**src/rtl/uart_rx_buf.sv**
```systemverilog
// uart_rx_buf: buffered 8N1 UART receiver.
// The rx line is synchronised and framed with mid-bit sampling. Good bytes
// land in a small FIFO that is drained through rdreq/q/empty/full. Framing
// errors and dropped bytes are reported on sticky flags, which clr clears.

module uart_rx_buf #(
    parameter int CLK_FREQ = 50_000_000,
    parameter int BAUD     = 9600,
    parameter int DEPTH    = 8
) (
    input  logic       clk,
    input  logic       rst,        // asynchronous, active low
    input  logic       rx,
    input  logic       rdreq,
    input  logic       clr,
    output logic [7:0] q,
    output logic       empty,
    output logic       full,
    output logic       irq,
    output logic       frame_err,
    output logic       overrun
);

    // ------------------------------------------------------------------
    // Derived constants
    // ------------------------------------------------------------------
    localparam int BIT_CNT = CLK_FREQ / BAUD;
    localparam int TW      = $clog2(BIT_CNT + 1);
    localparam int AW      = $clog2(DEPTH);
    localparam int PW      = AW + 1;

    // The timer counts down. A value loaded with N-1 expires N cycles later,
    // which places every sample exactly N edges after the previous reload.
    localparam logic [TW-1:0] BIT_LOAD  = TW'(BIT_CNT - 1);
    localparam logic [TW-1:0] HALF_LOAD = TW'((BIT_CNT / 2) - 1);
    localparam logic [TW-1:0] T_ZERO    = {TW{1'b0}};
    localparam logic [TW-1:0] T_ONE     = {{(TW-1){1'b0}}, 1'b1};
    localparam logic [PW-1:0] PTR_ZERO  = {PW{1'b0}};
    localparam logic [PW-1:0] PTR_ONE   = {{AW{1'b0}}, 1'b1};

    typedef enum logic [2:0] {
        ST_IDLE  = 3'd0,
        ST_START = 3'd1,
        ST_DATA  = 3'd2,
        ST_STOP  = 3'd3,
        ST_BREAK = 3'd4
    } state_t;

    // ------------------------------------------------------------------
    // State
    // ------------------------------------------------------------------
    logic          rx_meta_r;     // first synchroniser stage
    logic          rx_sync_r;     // second synchroniser stage (rxs)
    logic          rx_prev_r;     // rxs one cycle ago, for falling-edge detect
    state_t        state_r;
    logic [TW-1:0] timer_r;
    logic [2:0]    bit_idx_r;
    logic [7:0]    shift_r;
    logic [7:0]    mem_r [DEPTH];
    logic [PW-1:0] wptr_r;
    logic [PW-1:0] rptr_r;

    // ------------------------------------------------------------------
    // Combinational control
    // ------------------------------------------------------------------
    logic          tick_s;        // bit timer has expired this cycle
    logic          start_s;       // falling edge on rxs while idle
    logic          push_s;        // stop bit good: byte is ready to store
    logic          fe_set_s;      // stop bit low: framing error event
    logic          pop_s;         // accepted read
    logic          wr_ok_s;       // byte actually written into the FIFO
    logic          drop_s;        // byte lost to a full FIFO
    logic [PW-1:0] wptr_nxt_s;
    logic [PW-1:0] rptr_nxt_s;

    // Decode start/stop events and the FIFO push/pop decisions.
    always_comb begin
        tick_s     = 1'b0;
        start_s    = 1'b0;
        push_s     = 1'b0;
        fe_set_s   = 1'b0;
        pop_s      = 1'b0;
        wr_ok_s    = 1'b0;
        drop_s     = 1'b0;
        wptr_nxt_s = wptr_r;
        rptr_nxt_s = rptr_r;

        tick_s = (timer_r == T_ZERO);

        if (state_r == ST_IDLE) begin
            start_s = rx_prev_r & ~rx_sync_r;
        end else begin
            start_s = 1'b0;
        end

        if ((state_r == ST_STOP) && tick_s) begin
            push_s   = rx_sync_r;
            fe_set_s = ~rx_sync_r;
        end else begin
            push_s   = 1'b0;
            fe_set_s = 1'b0;
        end

        pop_s = rdreq & ~empty;

        // A pop on the same edge frees the slot the push needs, so a full
        // FIFO still accepts the byte in that case.
        if (push_s) begin
            if (!full || pop_s) begin
                wr_ok_s = 1'b1;
            end else begin
                drop_s = 1'b1;
            end
        end else begin
            wr_ok_s = 1'b0;
            drop_s  = 1'b0;
        end

        if (wr_ok_s) begin
            wptr_nxt_s = wptr_r + PTR_ONE;
        end else begin
            wptr_nxt_s = wptr_r;
        end

        if (pop_s) begin
            rptr_nxt_s = rptr_r + PTR_ONE;
        end else begin
            rptr_nxt_s = rptr_r;
        end
    end

    // ------------------------------------------------------------------
    // Sequential logic
    // ------------------------------------------------------------------

    // Two-flop synchroniser plus history flop; idle-high reset avoids a false start.
    always_ff @(posedge clk or negedge rst) begin
        if (!rst) begin
            rx_meta_r <= 1'b1;
            rx_sync_r <= 1'b1;
            rx_prev_r <= 1'b1;
        end else begin
            rx_meta_r <= rx;
            rx_sync_r <= rx_meta_r;
            rx_prev_r <= rx_sync_r;
        end
    end

    // Receive framing FSM with a shared bit timer reloaded on each sample.
    always_ff @(posedge clk or negedge rst) begin
        if (!rst) begin
            state_r   <= ST_IDLE;
            timer_r   <= T_ZERO;
            bit_idx_r <= 3'd0;
            shift_r   <= 8'h00;
        end else begin
            case (state_r)
                ST_IDLE: begin
                    if (start_s) begin
                        state_r <= ST_START;
                        timer_r <= HALF_LOAD;
                    end else begin
                        timer_r <= T_ZERO;
                    end
                end
                ST_START: begin
                    if (tick_s) begin
                        if (!rx_sync_r) begin
                            state_r   <= ST_DATA;
                            bit_idx_r <= 3'd0;
                            timer_r   <= BIT_LOAD;
                        end else begin
                            // Line went back high before mid-bit: a glitch.
                            state_r <= ST_IDLE;
                            timer_r <= T_ZERO;
                        end
                    end else begin
                        timer_r <= timer_r - T_ONE;
                    end
                end
                ST_DATA: begin
                    if (tick_s) begin
                        shift_r <= {rx_sync_r, shift_r[7:1]};
                        timer_r <= BIT_LOAD;
                        if (bit_idx_r == 3'd7) begin
                            state_r <= ST_STOP;
                        end else begin
                            bit_idx_r <= bit_idx_r + 3'd1;
                        end
                    end else begin
                        timer_r <= timer_r - T_ONE;
                    end
                end
                ST_STOP: begin
                    if (tick_s) begin
                        timer_r <= T_ZERO;
                        if (rx_sync_r) begin
                            state_r <= ST_IDLE;
                        end else begin
                            // Hold off until the line recovers so a long
                            // low (break) yields only one framing error.
                            state_r <= ST_BREAK;
                        end
                    end else begin
                        timer_r <= timer_r - T_ONE;
                    end
                end
                ST_BREAK: begin
                    timer_r <= T_ZERO;
                    if (rx_sync_r) begin
                        state_r <= ST_IDLE;
                    end else begin
                        state_r <= ST_BREAK;
                    end
                end
                default: begin
                    state_r   <= ST_IDLE;
                    timer_r   <= T_ZERO;
                    bit_idx_r <= 3'd0;
                end
            endcase
        end
    end

    // FIFO storage: write the completed byte at the write pointer.
    always_ff @(posedge clk or negedge rst) begin
        if (!rst) begin
            for (int i = 0; i < DEPTH; i++) begin
                mem_r[i] <= 8'h00;
            end
        end else begin
            if (wr_ok_s) begin
                mem_r[wptr_r[AW-1:0]] <= shift_r;
            end
        end
    end

    // FIFO pointers, registered status flags, read data and push strobe.
    always_ff @(posedge clk or negedge rst) begin
        if (!rst) begin
            wptr_r <= PTR_ZERO;
            rptr_r <= PTR_ZERO;
            q      <= 8'h00;
            empty  <= 1'b1;
            full   <= 1'b0;
            irq    <= 1'b0;
        end else begin
            wptr_r <= wptr_nxt_s;
            rptr_r <= rptr_nxt_s;
            // Flags are computed from the next pointers so they are
            // correct on the cycle after every push or pop.
            empty  <= (wptr_nxt_s == rptr_nxt_s);
            full   <= (wptr_nxt_s[AW] != rptr_nxt_s[AW]) &&
                      (wptr_nxt_s[AW-1:0] == rptr_nxt_s[AW-1:0]);
            irq    <= wr_ok_s;
            if (pop_s) begin
                // Reads the old slot contents even if a write hits the
                // same slot on this edge, so the oldest byte comes out.
                q <= mem_r[rptr_r[AW-1:0]];
            end
        end
    end

    // Sticky error flags; a new error event wins over a coincident clr.
    always_ff @(posedge clk or negedge rst) begin
        if (!rst) begin
            frame_err <= 1'b0;
            overrun   <= 1'b0;
        end else begin
            if (fe_set_s) begin
                frame_err <= 1'b1;
            end else if (clr) begin
                frame_err <= 1'b0;
            end
            if (drop_s) begin
                overrun <= 1'b1;
            end else if (clr) begin
                overrun <= 1'b0;
            end
        end
    end

endmodule

```
**config.mk**
```make
export PLATFORM = asap7
export DESIGN_NAME = uart_rx_buf
export DESIGN_NICKNAME = d
export VERILOG_FILES = /design/src/rtl/uart_rx_buf.sv
export SDC_FILE = /design/constraint.sdc
export NUM_CORES = 1
export LEC_CHECK = 0
export BUFFER_PORTS_ARGS = -buffer_cell BUFx4_ASAP7_75t_R
export CAP_MARGIN = 20
export CORE_MARGIN = 1.5
export CORE_UTILIZATION = 60
export CORNER = BC
export DETAILED_ROUTE_END_ITERATION = 16
export HOLD_SLACK_MARGIN = 3.0
export PLACE_DENSITY = 0.8
export SYNTH_ARGS = -nofsm -noshare
export SYNTH_HDL_FRONTEND = slang
export SYNTH_SLANG_ARGS = --single-unit
```
**constraint.sdc**
```tcl
# times in ps, capacitances in fF
create_clock -name clk -period 260 [get_ports clk]
set_input_delay 13 -clock clk [delete_from_list [all_inputs] [get_ports clk]]
set_output_delay 13 -clock clk [all_outputs]
set_load 3 [all_outputs]
```
; Yosys cells after proc, flatten, opt, wreduce, memory -nomap -nowiden
; Cells that the tools add are included.
; Widths: inputs -> output; s select.
[word_totals]
register_bits = 115
inputBits = 5
out_inout_bits = 13
word_cells = 102
[classes]
n_addsub = 4
n_lt_le_gt_ge = 3
n_eq_ne = 15
mux = 37
bitwise = 7
reduce_logical = 13
[ops]
columns = cell, n
row1 = $bwmux 64, 1
row2 = $mux 13, 4
row3 = $pmux 13 s4, 1
row4 = $mux 3, 10
row5 = $bmux 8 s3, 1
row6 = $demux 8 s3, 1
row7 = $mux 8, 3
row8 = $pmux 3 s5, 1
row9 = $ne 2x2->1 const B, 7
row10 = $logic_not 13->1, 1
row11 = $sub 13x1->13 const B, 1
row12 = $mux 12, 1
row13 = $mux 1, 10
row14 = $reduce_and 5->1, 2
row15 = $pmux 3 s3, 1
row16 = $add 4x1->4 const B, 2
row17 = $ge 4x4->1 const B, 2
row18 = $mux 4, 2
row19 = $not 3->4, 2
row20 = $eq 3x2->1 const B, 2
row21 = $eq 3x3->1 const B, 2
row22 = $eq 4x4->1, 1
row23 = $lt 4x1->1 const B, 1
row24 = $reduce_bool 2->1, 2
row25 = other kinds (13), 18

; Depth between registers and ports, before layout
; Gate-level depths: netlist of run 1.
[logic_depth]
word_depth = 8
depth_mapped = 9
depth_no_buf = 6

; Worst setup path after synthesis of run 1
; No wires, ideal clock.
[synth_path]
path_kind = register -> register
startpoint = register timer_r[0]
endpoint = register empty
setup_time_ps = 14.9
t_arrival_ps = 212.3
required_ps = 245.1
path_slack_ps = 32.8
path_stages_with_launch = 7
path_buffers = 0
synth_period_minus_slack_ps = 227.2
path_cell_list = DFFASRHQNx1 AND5x2 AND4x2 AO211x2 AND5x2 AO31x2 AND4x2
[synth_between]
elab_chain_len = 6
[synth_lines]
columns = item, line
row1 = from (decl), 56  ; logic [TW-1:0] timer_r;
row2 = from (signal assigned), 178  ; timer_r <= timer_r - T_ONE;
row3 = from (signal assigned), 191  ; timer_r <= timer_r - T_ONE;
row4 = from (signal assigned), 205  ; timer_r <= timer_r - T_ONE;
row5 = $logic_not 13->1, 88  ; tick_s = (timer_r == T_ZERO);
row6 = $logic_and 1x1->1, 96  ; if ((state_r == ST_STOP) && tick_s) begin
row7 = $mux 1, 96
row8 = $mux 1, 108  ; if (push_s) begin
row9 = $mux 4, 119  ; if (wr_ok_s) begin
row10 = $eq 4x4->1, 252  ; empty <= (wptr_nxt_s == rptr_nxt_s);
row11 = to (signal assigned), 252
row12 = to (decl), 17  ; output logic empty,
; No other way between the ends.
; A chain may end at the register's enable or synchronous reset.

; Worst setup path in the final report of run 1
[layout_path]
startpoint = register rptr_r[0]
endpoint = register q[2]
[layout_between]
elab_chain_len = 4
[layout_lines]
columns = item, line
row1 = from (decl), 61  ; logic [PW-1:0] rptr_r;
row2 = from (signal assigned), 249  ; rptr_r <= rptr_nxt_s;
row3 = $not 3->4 (not written as such), 259  ; q <= mem_r[rptr_r[AW-1:0]];
row4 = $bmux 8 s3, 259
row5 = $mux 8 (not written as such) (2 in series), 259
row6 = to (signal assigned), 259
row7 = to (decl), 16  ; output logic [7:0] q,
; No other way between the ends. The select of a mux whose other input is x is not followed.

==> results.py, run 1 <==
metrics = {
    "setup_path": {
        "start_kind": "flop",
        "reg2regPathDepth": 6,
        "cp.arrival_ps": 293,
        "cpPeakStageDelay_ps": 55,
        "path_class": "reg2reg",
        "reg2reg_to": "q[2]",
        "cp_slowest_cell": "DFFASRHQNx1",
        "cp_cell_sequence": "BUFx6f > NAND2x1 > OA211x2 > OR3x1 > AND3x1 > AO21x1",
        "worst-r2r-setup-slack_ps": 12,
        "required_ps": 305,
        "worstPathMaxFanout": 64,
        "end_kind": "flop",
        "r2r-start": "rptr_r[0]",
    },
    "worst_hold_path": {
        "min_path_type": "in2async",
    },
    "sta": {
        "skew_ps": 3.79,
        "tns_ps": 0,
        "fmax_ghz": 4.04,
        "rsz0062_at_grt": "false",
        "fin_crit_sh_pct": 95.3,
        "tightest_slew_ps": 171,
        "max_slew_margin_pct": 46.6,
        "worst_slack_ps": 12.3,
        "drv_slew": 0,
        "setup_violations": 0,
        "finalHoldViolations": 0,
        "fin_crit_ps": 248,
    },
    "drt": {
        "ant_nets": 0,
        "drt_wl_total_um": 1620,
        "drc_errors": 0,
        "num_vias": 5798,
        "drtIter0Drc": 152,
        "m3_length_um": 862,
        "wl_per_cell_um": 1.93,
        "viasPerCell": 6.91,
        "m4_length_um": 150,
        "wl_m2_um": 581,
        "first_pass_iters": 4,
    },
    "grt": {
        "m4_usage_pct": 2.28,
        "grt_use_m3_pct": 19.4,
        "grt_pass1_wl_um": 2660,
        "grtUsagem2_pct": 20.2,
        "grt_busiest_layer": "M2",
        "first_global_vias": 5269,
        "grt_max_degree": 65,
        "grt_usage_pct": 9.08,
        "grt_overflow": 0,
    },
    "layout": {
        "fin_util_pct": 71.4,
        "stdcell_count": 839,
        "num-nets-final": 743,
        "drive_gt1_share_pct": 31.6,
        "multi_input_area_um2": 39.2,
        "n_fill_cell": 749,
        "diodes": 0,
        "regArea_um2": 43.6,
        "layout_common_cells": "DFFASRHQNx1 (115), TIEHIx1 (115), NAND2x1 (71)",
        "area_delta_synth_final_pct": 16.1,
    },
    "logic_synthesis": {
        "yosys.area.top_type_share_pct": 49.1,
        "ys_warn_count": 1,
        "synthDistinctLibCells": 38,
        "synth.area.top_cells": "DFFASRHQNx1 (49%), NAND2x1 (7.0%), AOI21x1 (5.9%), AND2x2 (4.5%), OA211x2 (4.5%)",
        "ys_seq_area_share_pct": 49.1,
        "synth_area_um2": 88.8,
        "synth-seq-cells": 115,
        "synth.largest_area_cell": "DFFASRHQNx1",
        "async_flop_share_pct": 100,
        "avgSynthCellArea_um2": 0.150,
        "synthCells": 592,
        "synth-main-ff-cell": "DFFASRHQNx1",
    },
    "power_and_ir_drop": {
        "p_leak_nw": 57.6,
        "ir_drop_uv": 8570,
        "p_per_area_nw_per_um2": 27100,
        "finalPower_mw": 2.79,
    },
    "place": {
        "hpwlAfterDp_um": 1110,
        "pre_cts_ws_ps": 19.4,
        "io_buffers": 17,
        "gp_congestion": 0.520,
        "place_inst": 793,
    },
    "floorplan": {
        "die_h_um": 15.2,
        "io_pins": 18,
        "dieArea_um2": 230,
        "dieWidth_um": 15.2,
        "fp.coreArea_um2": 144,
        "start_util_pct": 61.5,
        "rows": 44,
    },
    "clock_tree": {
        "clock_latency_ps": 61,
        "cts_sinks": 115,
        "path_clk_slew_ps": 10,
        "numCtsBuffers": 17,
        "cts_tree": "built",
        "htree_levels": 4,
        "postCtsSetupBuffers": 0,
        "cts_buffer_depth": 2,
        "cts-root-buf": "BUFx4",
    },
    "outcome": {
        "status": "completed",
    },
    "job": {
        "drv_cap": 0,
    },
}
## cell families (layout without fill, tap and decap cells)
group | count (synthesis) | count (layout) | synth area share (%)
xor+xnor | 15 | 15 | 2.71
simple gates | 209 | 209 | 22.6
compound gates | 152 | 152 | 18.9
flops | 115 | 115 | 49.1
buf+inv | 100 | 145 | 6.63
other cells | 1 | 115 | 0.0493
## worst max-delay path, delay by kind of cell (launching register included)
family | cells | cell delay (ps)
simple gates | 3 | 65
flops | 1 | 55
compound gates | 2 | 34
buf+inv | 1 | 27
## area by class of cell
type | count | area share (%)
Clock buffer | 31 | 5.16
Clock inverter | 1 | 0.0849
Inverter | 65 | 2.79
Multi-Input combinational cell | 376 | 38.1
Sequential cell | 115 | 42.3
Tap cell | 88 | 2.49
Tie cell | 115 | 4.88
Timing Repair Buffer | 48 | 4.23
## layer usage
layer | vias up | part of all wire [%]
M4 | 31 | 9.3
M2 | 3263 | 36
M6 | 0 | 0
M3 | 356 | 53
M5 | 0 | 1.6
M1 | 2148 | -
M7 | - | 0
## timing repair
action / 4_1_cts / 5_1_grt
hold endpoints to repair: 84 / 0
hold buffers: 14 / 0
resized for setup: 0 / 0
## Yosys cell counts, types with 2 or more instances
cell type	count
AND4x1	6
OR4x1	3
NAND2x1	71
OA211x2	34
AND3x1	27
NAND3x2	2
BUFx4f	3
OR3x1	23
AOI21x1	45
NOR2x1	7
XNOR2x2	14
NAND3x1	4
BUFx6f	3
AO21x1	25
BUFx3	8
AND4x2	3
NAND2x2	2
OR2x2	6
INVx1	64
AND2x2	46
BUFx2	21
OAI21x1	3
AND2x4	2
AND5x2	2
OA21x2	38
AND3x2	3
AOI22x1	2
DFFASRHQNx1	115
## sequential cells by signal, indices dropped and copies added (netlist names)
signal / cells
rx_prev_r: 1
overrun: 1
full: 1
q: 8
wptr_r: 4
timer_r: 13
empty: 1
frame_err: 1
rx_sync_r: 1
bit_idx_r: 3
rx_meta_r: 1
shift_r: 8
mem_r: 64
rptr_r: 4
irq: 1
state_r: 3
## worst max-delay path by stage
| stage | from | endpoint | slack [ps] | depth (start not counted) |
|---|---|---|---|---|
| 6_report | rptr_r[0] | q[2] | 12 | 6 |
| 5_1_grt | timer_r[3] | bit_idx_r[1] | 10 | 6 |
| 4_1_cts | timer_r[3] | full | 16 | 6 |
| 3_5_place_dp | timer_r[3] | full | 19 | 6 |
| 3_3_place_gp | timer_r[3] | full | 23 | 6 |
| 2_1_floorplan | timer_r[0] | empty | 33 | 6 |
## stage by stage
step,area [um2],hold slack [ps]
2_1_floorplan,93.8,-12.8
3_3_place_gp,96.7,19.3
3_5_place_dp,96.7,19.3
4_1_cts,103,6.95
5_1_grt,103,7.78
6_report,103,6.55
## where the power goes
part           leakage [nW]  total, mW  switching [mW]  internal (mW)
combinational          39.5       1.10           0.539          0.558
sequential             13.2      0.886           0.176          0.710
clock                  4.90      0.812           0.264          0.548
total                  57.6       2.79           0.979           1.82
No activity file was read; power rests on OpenSTA's default activity.
==> run 2, diff against run 1 <==
==> constraint.sdc (replaced) <==
# times in ps, capacitances in fF
create_clock -name clk -period 250 [get_ports clk]
set_input_delay 12.5 -clock clk [delete_from_list [all_inputs] [get_ports clk]]
set_output_delay 12.5 -clock clk [all_outputs]
set_load 3 [all_outputs]
==> results.py, run 2 (synthesized netlist as in run 1, its figures left out) <==
metrics = {
    "sta": {
        "fin_crit_ps": 243,
        "tightest_slew_ps": 274,
        "fmax_ghz": 4.12,
        "drv_slew": 0,
        "fin_crit_sh_pct": 97.0,
        "worst_slack_ps": 7.47,
        "skew_ps": 6.06,
        "setup_violations": 0,
        "tns_ps": 0,
        "finalHoldViolations": 0,
        "rsz0062_at_grt": "false",
        "max_slew_margin_pct": 14.4,
    },
    "setup_path": {
        "reg2reg_to": "bit_idx_r[1]",
        "cp_cell_sequence": "AND5x2 > AND4x2 > BUFx3 > OA211x2 > AND4x1 > AO21x1",
        "cp_slowest_cell": "DFFASRHQNx1",
        "required_ps": 296,
        "cpPeakStageDelay_ps": 51,
        "reg2regPathDepth": 6,
        "cp.arrival_ps": 288,
        "worstPathMaxFanout": 19,
        "start_kind": "flop",
        "r2r-start": "timer_r[3]",
        "path_class": "reg2reg",
        "worst-r2r-setup-slack_ps": 7,
        "end_kind": "flop",
    },
    "grt": {
        "grt_usage_pct": 9.01,
        "first_global_vias": 5382,
        "grt_overflow": 0,
        "grt_max_degree": 65,
        "grt_pass1_wl_um": 2640,
    },
    "layout": {
        "diodes": 0,
        "reg.largest.list": "mem_r (64), timer_r (13)",
        "num-nets-final": 746,
        "stdcell_count": 842,
        "n_fill_cell": 700,
        "design_area_um2": 104,
        "largest_reg_flops": 64,
        "layout_common_cells": "DFFASRHQNx1 (115), TIEHIx1 (115), NAND2x1 (71)",
        "drive_gt1_share_pct": 31.8,
        "area_delta_synth_final_pct": 17.4,
        "top_register": "mem_r",
    },
    "clock_tree": {
        "clock_latency_ps": 64,
        "cts-root-buf": "BUFx4",
        "path_clk_slew_ps": 10,
        "postCtsHoldBufs": 15,
        "cts_tree": "built",
        "postCtsSetupBuffers": 0,
        "cts_sinks": 115,
        "post_cts_resized": 0,
        "cts_buffer_depth": 2,
        "htree_levels": 4,
        "numCtsBuffers": 17,
    },
    "drt": {
        "wl_per_cell_um": 1.94,
        "drc_errors": 0,
        "m4_length_um": 148,
        "first_pass_iters": 3,
        "num_vias": 5845,
        "wl_m2_um": 585,
        "m3_length_um": 870,
        "viasPerCell": 6.94,
        "drtIter0Drc": 110,
        "drt_wl_total_um": 1630,
        "ant_nets": 0,
    },
    "floorplan": {
        "io_pins": 18,
        "rows": 44,
        "dieWidth_um": 15.2,
        "die_h_um": 15.2,
        "dieArea_um2": 230,
        "start_util_pct": 61.5,
        "fp.coreArea_um2": 144,
    },
    "worst_hold_path": {
        "min_path_type": "in2async",
    },
    "place": {
        "placed_area_um2": 97.2,
        "gp_congestion": 0.542,
        "hpwlAfterDp_um": 1120,
        "io_buffers": 17,
        "pre_cts_ws_ps": 16.7,
        "place_inst": 795,
    },
    "power_and_ir_drop": {
        "p_leak_nw": 58.9,
        "ir_drop_uv": 7510,
        "p_per_area_nw_per_um2": 29100,
    },
    "outcome": {
        "status": "completed",
    },
    "job": {
        "drv_cap": 0,
    },
}
[run 2: cell count changes in the layout (fill, tap and decap cells not counted), sizes merged]
| cell | previous run | this run |
|---|---|---|
| INV | 66 | 69 |
[run 2: worst max path at each step]
stage / startpoint / endpoint / slack [ps] / cells after the start
3_5_place_dp: timer_r[3] / bit_idx_r[1] / 17 / 6
2_1_floorplan: timer_r[0] / empty / 23 / 6
4_1_cts: timer_r[3] / bit_idx_r[1] / 13 / 6
3_3_place_gp: timer_r[3] / bit_idx_r[1] / 19 / 6
5_1_grt: timer_r[3] / bit_idx_r[1] / 4 / 6
6_report: timer_r[3] / bit_idx_r[1] / 7 / 6
[run 2: per-stage QoR]
step / power (mW) / util (%) / hold slack (ps)
after detailed placement: 2.09 / 67.3 / 18.8
final: 3.03 / 72.2 / 6.03
after CTS: 3.03 / 72.2 / 4.93
after global routing: 3.11 / 72.2 / 4.76
after floorplan: 1.90 / - / -13.3
after global placement: 2.07 / 67.3 / 18.8
[run 2: critical path: cells and delay by family (launching register included)]
kind	cells	cell delay (ps)
DFF	1	51
buffers and inverters	1	29
AOI/OAI and AO/OA	2	47
and+or+nand+nor	3	93
[run 2: final cells by class]
type	count	area [um2]	share of cell area [%]
Sequential cell	115	43.6	41.8
Timing Repair Buffer	51	4.96	4.75
Clock buffer	28	5.70	5.47
Clock inverter	4	0.292	0.280
Inverter	65	2.87	2.75
Multi-Input combinational cell	376	39.2	37.6
Tie cell	115	5.03	4.82
Tap cell	88	2.57	2.46
[run 2: metal layers]
layer	vias to the layer above	track usage [%]	part of all wire, %
M5	0	2.06	1.6
M7	-	0	0
M4	26	2.49	9.1
M6	0	0	0
M1	2154	-	-
M3	349	19.4	53
M2	3316	19.8	36
[run 2: power breakdown]
part | internal (mW) | total, mW | switching [mW]
Clock | 0.644 | 0.933 | 0.290
Combinational | 0.606 | 1.17 | 0.567
Sequential | 0.738 | 0.924 | 0.186
==> run 3, diff against run 2 <==
--- a/config.mk
+++ b/config.mk
@@ -13,6 +13,7 @@
 export DETAILED_ROUTE_END_ITERATION = 16
 export HOLD_SLACK_MARGIN = 3.0
 export PLACE_DENSITY = 0.8
+export RECOVER_POWER = 100
 export SYNTH_ARGS = -nofsm -noshare
 export SYNTH_HDL_FRONTEND = slang
 export SYNTH_SLANG_ARGS = --single-unit
==> results.py, run 3 (synthesized netlist as in run 1, its figures left out) <==
metrics = {
    "drt": {
        "num_vias": 5829,
        "viasPerCell": 6.92,
        "drtIter0Drc": 130,
        "m3_length_um": 874,
        "first_pass_iters": 3,
        "drt_wl_total_um": 1630,
        "m4_length_um": 151,
        "top_layer_used": "M5",
        "drc_errors": 0,
        "wl_m2_um": 578,
        "wl_per_cell_um": 1.94,
        "ant_nets": 0,
    },
    "layout": {
        "area_delta_synth_final_pct": 16.8,
        "top_register": "mem_r",
        "drive_gt1_share_pct": 31.0,
        "stdcell_count": 842,
        "fin_util_pct": 71.8,
        "reg.largest.list": "mem_r (64), timer_r (13)",
        "layout_common_cells": "DFFASRHQNx1 (115), TIEHIx1 (115), NAND2x1 (73)",
        "diodes": 0,
        "num-nets-final": 746,
        "largest_reg_flops": 64,
    },
    "power_and_ir_drop": {
        "p_per_area_nw_per_um2": 29100,
        "power.net_switching_mw": 1.04,
        "ir_drop_uv": 7480,
        "p_leak_nw": 58.3,
        "finalPower_mw": 3.02,
        "pwr-share-clk_pct": 30.8,
        "combPwrFrac_pct": 38.6,
        "p_int_mw": 1.98,
        "pwr-share-seq_pct": 30.6,
        "p_sw_share_pct": 34.4,
    },
    "clock_tree": {
        "cts_sinks": 115,
        "path_clk_slew_ps": 10,
        "clock_latency_ps": 64,
        "postCtsSetupBuffers": 0,
        "cts_tree": "built",
        "numCtsBuffers": 17,
        "cts-root-buf": "BUFx4",
        "cts_buffer_depth": 2,
        "htree_levels": 4,
        "postCtsHoldBufs": 15,
        "post_cts_resized": 0,
    },
    "setup_path": {
        "start_kind": "flop",
        "end_kind": "flop",
        "r2r-start": "timer_r[3]",
        "worstPathMaxFanout": 19,
        "reg2regPathDepth": 6,
        "path_class": "reg2reg",
        "worst-r2r-setup-slack_ps": 5,
        "cp.arrival_ps": 290,
        "reg2reg_to": "bit_idx_r[1]",
        "required_ps": 295,
    },
    "floorplan": {
        "dieWidth_um": 15.2,
        "rows": 44,
        "die_h_um": 15.2,
        "fp.coreArea_um2": 144,
        "io_pins": 18,
        "dieArea_um2": 230,
        "start_util_pct": 61.5,
    },
    "sta": {
        "drv_slew": 0,
        "setup_violations": 0,
        "fin_hold_ws_ps": 7.86,
        "max_slew_margin_pct": 11.6,
        "fin_crit_sh_pct": 97.8,
        "fmax_ghz": 4.09,
        "skew_ps": 6.38,
        "fin_crit_ps": 245,
        "tns_ps": 0,
        "finalHoldViolations": 0,
        "rsz0062_at_grt": "false",
        "tightest_slew_ps": 283,
    },
    "grt": {
        "grt_max_degree": 65,
        "first_global_vias": 5382,
        "grt_usage_pct": 9.01,
        "grt_pass1_wl_um": 2640,
        "grt_overflow": 0,
    },
    "place": {
        "gp_congestion": 0.542,
        "hpwlAfterDp_um": 1120,
        "io_buffers": 17,
        "place_inst": 795,
    },
    "outcome": {
        "status": "completed",
    },
    "worst_hold_path": {
        "min_path_type": "in2async",
    },
    "job": {
        "drv_cap": 0,
    },
}
[run 3: cell count changes in the layout (fill, tap and decap cells not counted), moves of 2 or more]
cell,change
BUFx3,-5
AND2x4,-2
NAND2x2,-2
AND3x1,+2
AND2x2,+2
NAND2x1,+2
AND3x2,-2
BUFx2,+6
[run 3: per-stage QoR]
step,instance area [um2],setup slack (ps)
after CTS,104,13.0
after detailed placement,97.2,16.7
after global placement,97.2,18.9
after global routing,104,2.88
final,104,5.47
after floorplan,93.8,22.8
[run 3: how the worst max path moves through the flow]
stage	slack, ps	to	from	cells after the start
4_1_cts	13	bit_idx_r[1]	timer_r[3]	6
5_1_grt	3	bit_idx_r[1]	timer_r[3]	6
2_1_floorplan	23	empty	timer_r[0]	6
6_report	5	bit_idx_r[1]	timer_r[3]	6
3_5_place_dp	17	bit_idx_r[1]	timer_r[3]	6
3_3_place_gp	19	bit_idx_r[1]	timer_r[3]	6
[run 3: cell type report]
class | instances | area, um2
Clock buffer | 28 | 5.70
Clock inverter | 4 | 0.292
Fill cell | 714 | 40.6
Inverter | 65 | 2.87
Multi-Input combinational cell | 376 | 38.8
Sequential cell | 115 | 43.6
Tap cell | 88 | 2.57
Tie cell | 115 | 5.03
Timing Repair Buffer | 51 | 4.81
[run 3: worst max-delay path: stages (launching register included)]
cell and delay [ps]:
DFFASRHQNx1 51, AND5x2 37, AND4x1 32, BUFx3 30, OA211x2 35, AND4x1 24, AO21x1 12
[run 3: metal layers]
layer | vias up | GRT usage (%)
M7 | - | 0
M6 | 0 | 0
M5 | 0 | 2.06
M4 | 29 | 2.49
M3 | 344 | 19.4
M2 | 3301 | 19.8
M1 | 2155 | -
[run 3: power groups by stage]
stage / clock network, mW / logic, mW / registers (mW)
after floorplan: 0 / 1.06 / 0.831
after global placement: 0 / 1.14 / 0.928
after detailed placement: 0 / 1.16 / 0.933
after CTS: 0.939 / 1.17 / 0.922
after global routing: 0.964 / 1.21 / 0.932
final: 0.932 / 1.17 / 0.924
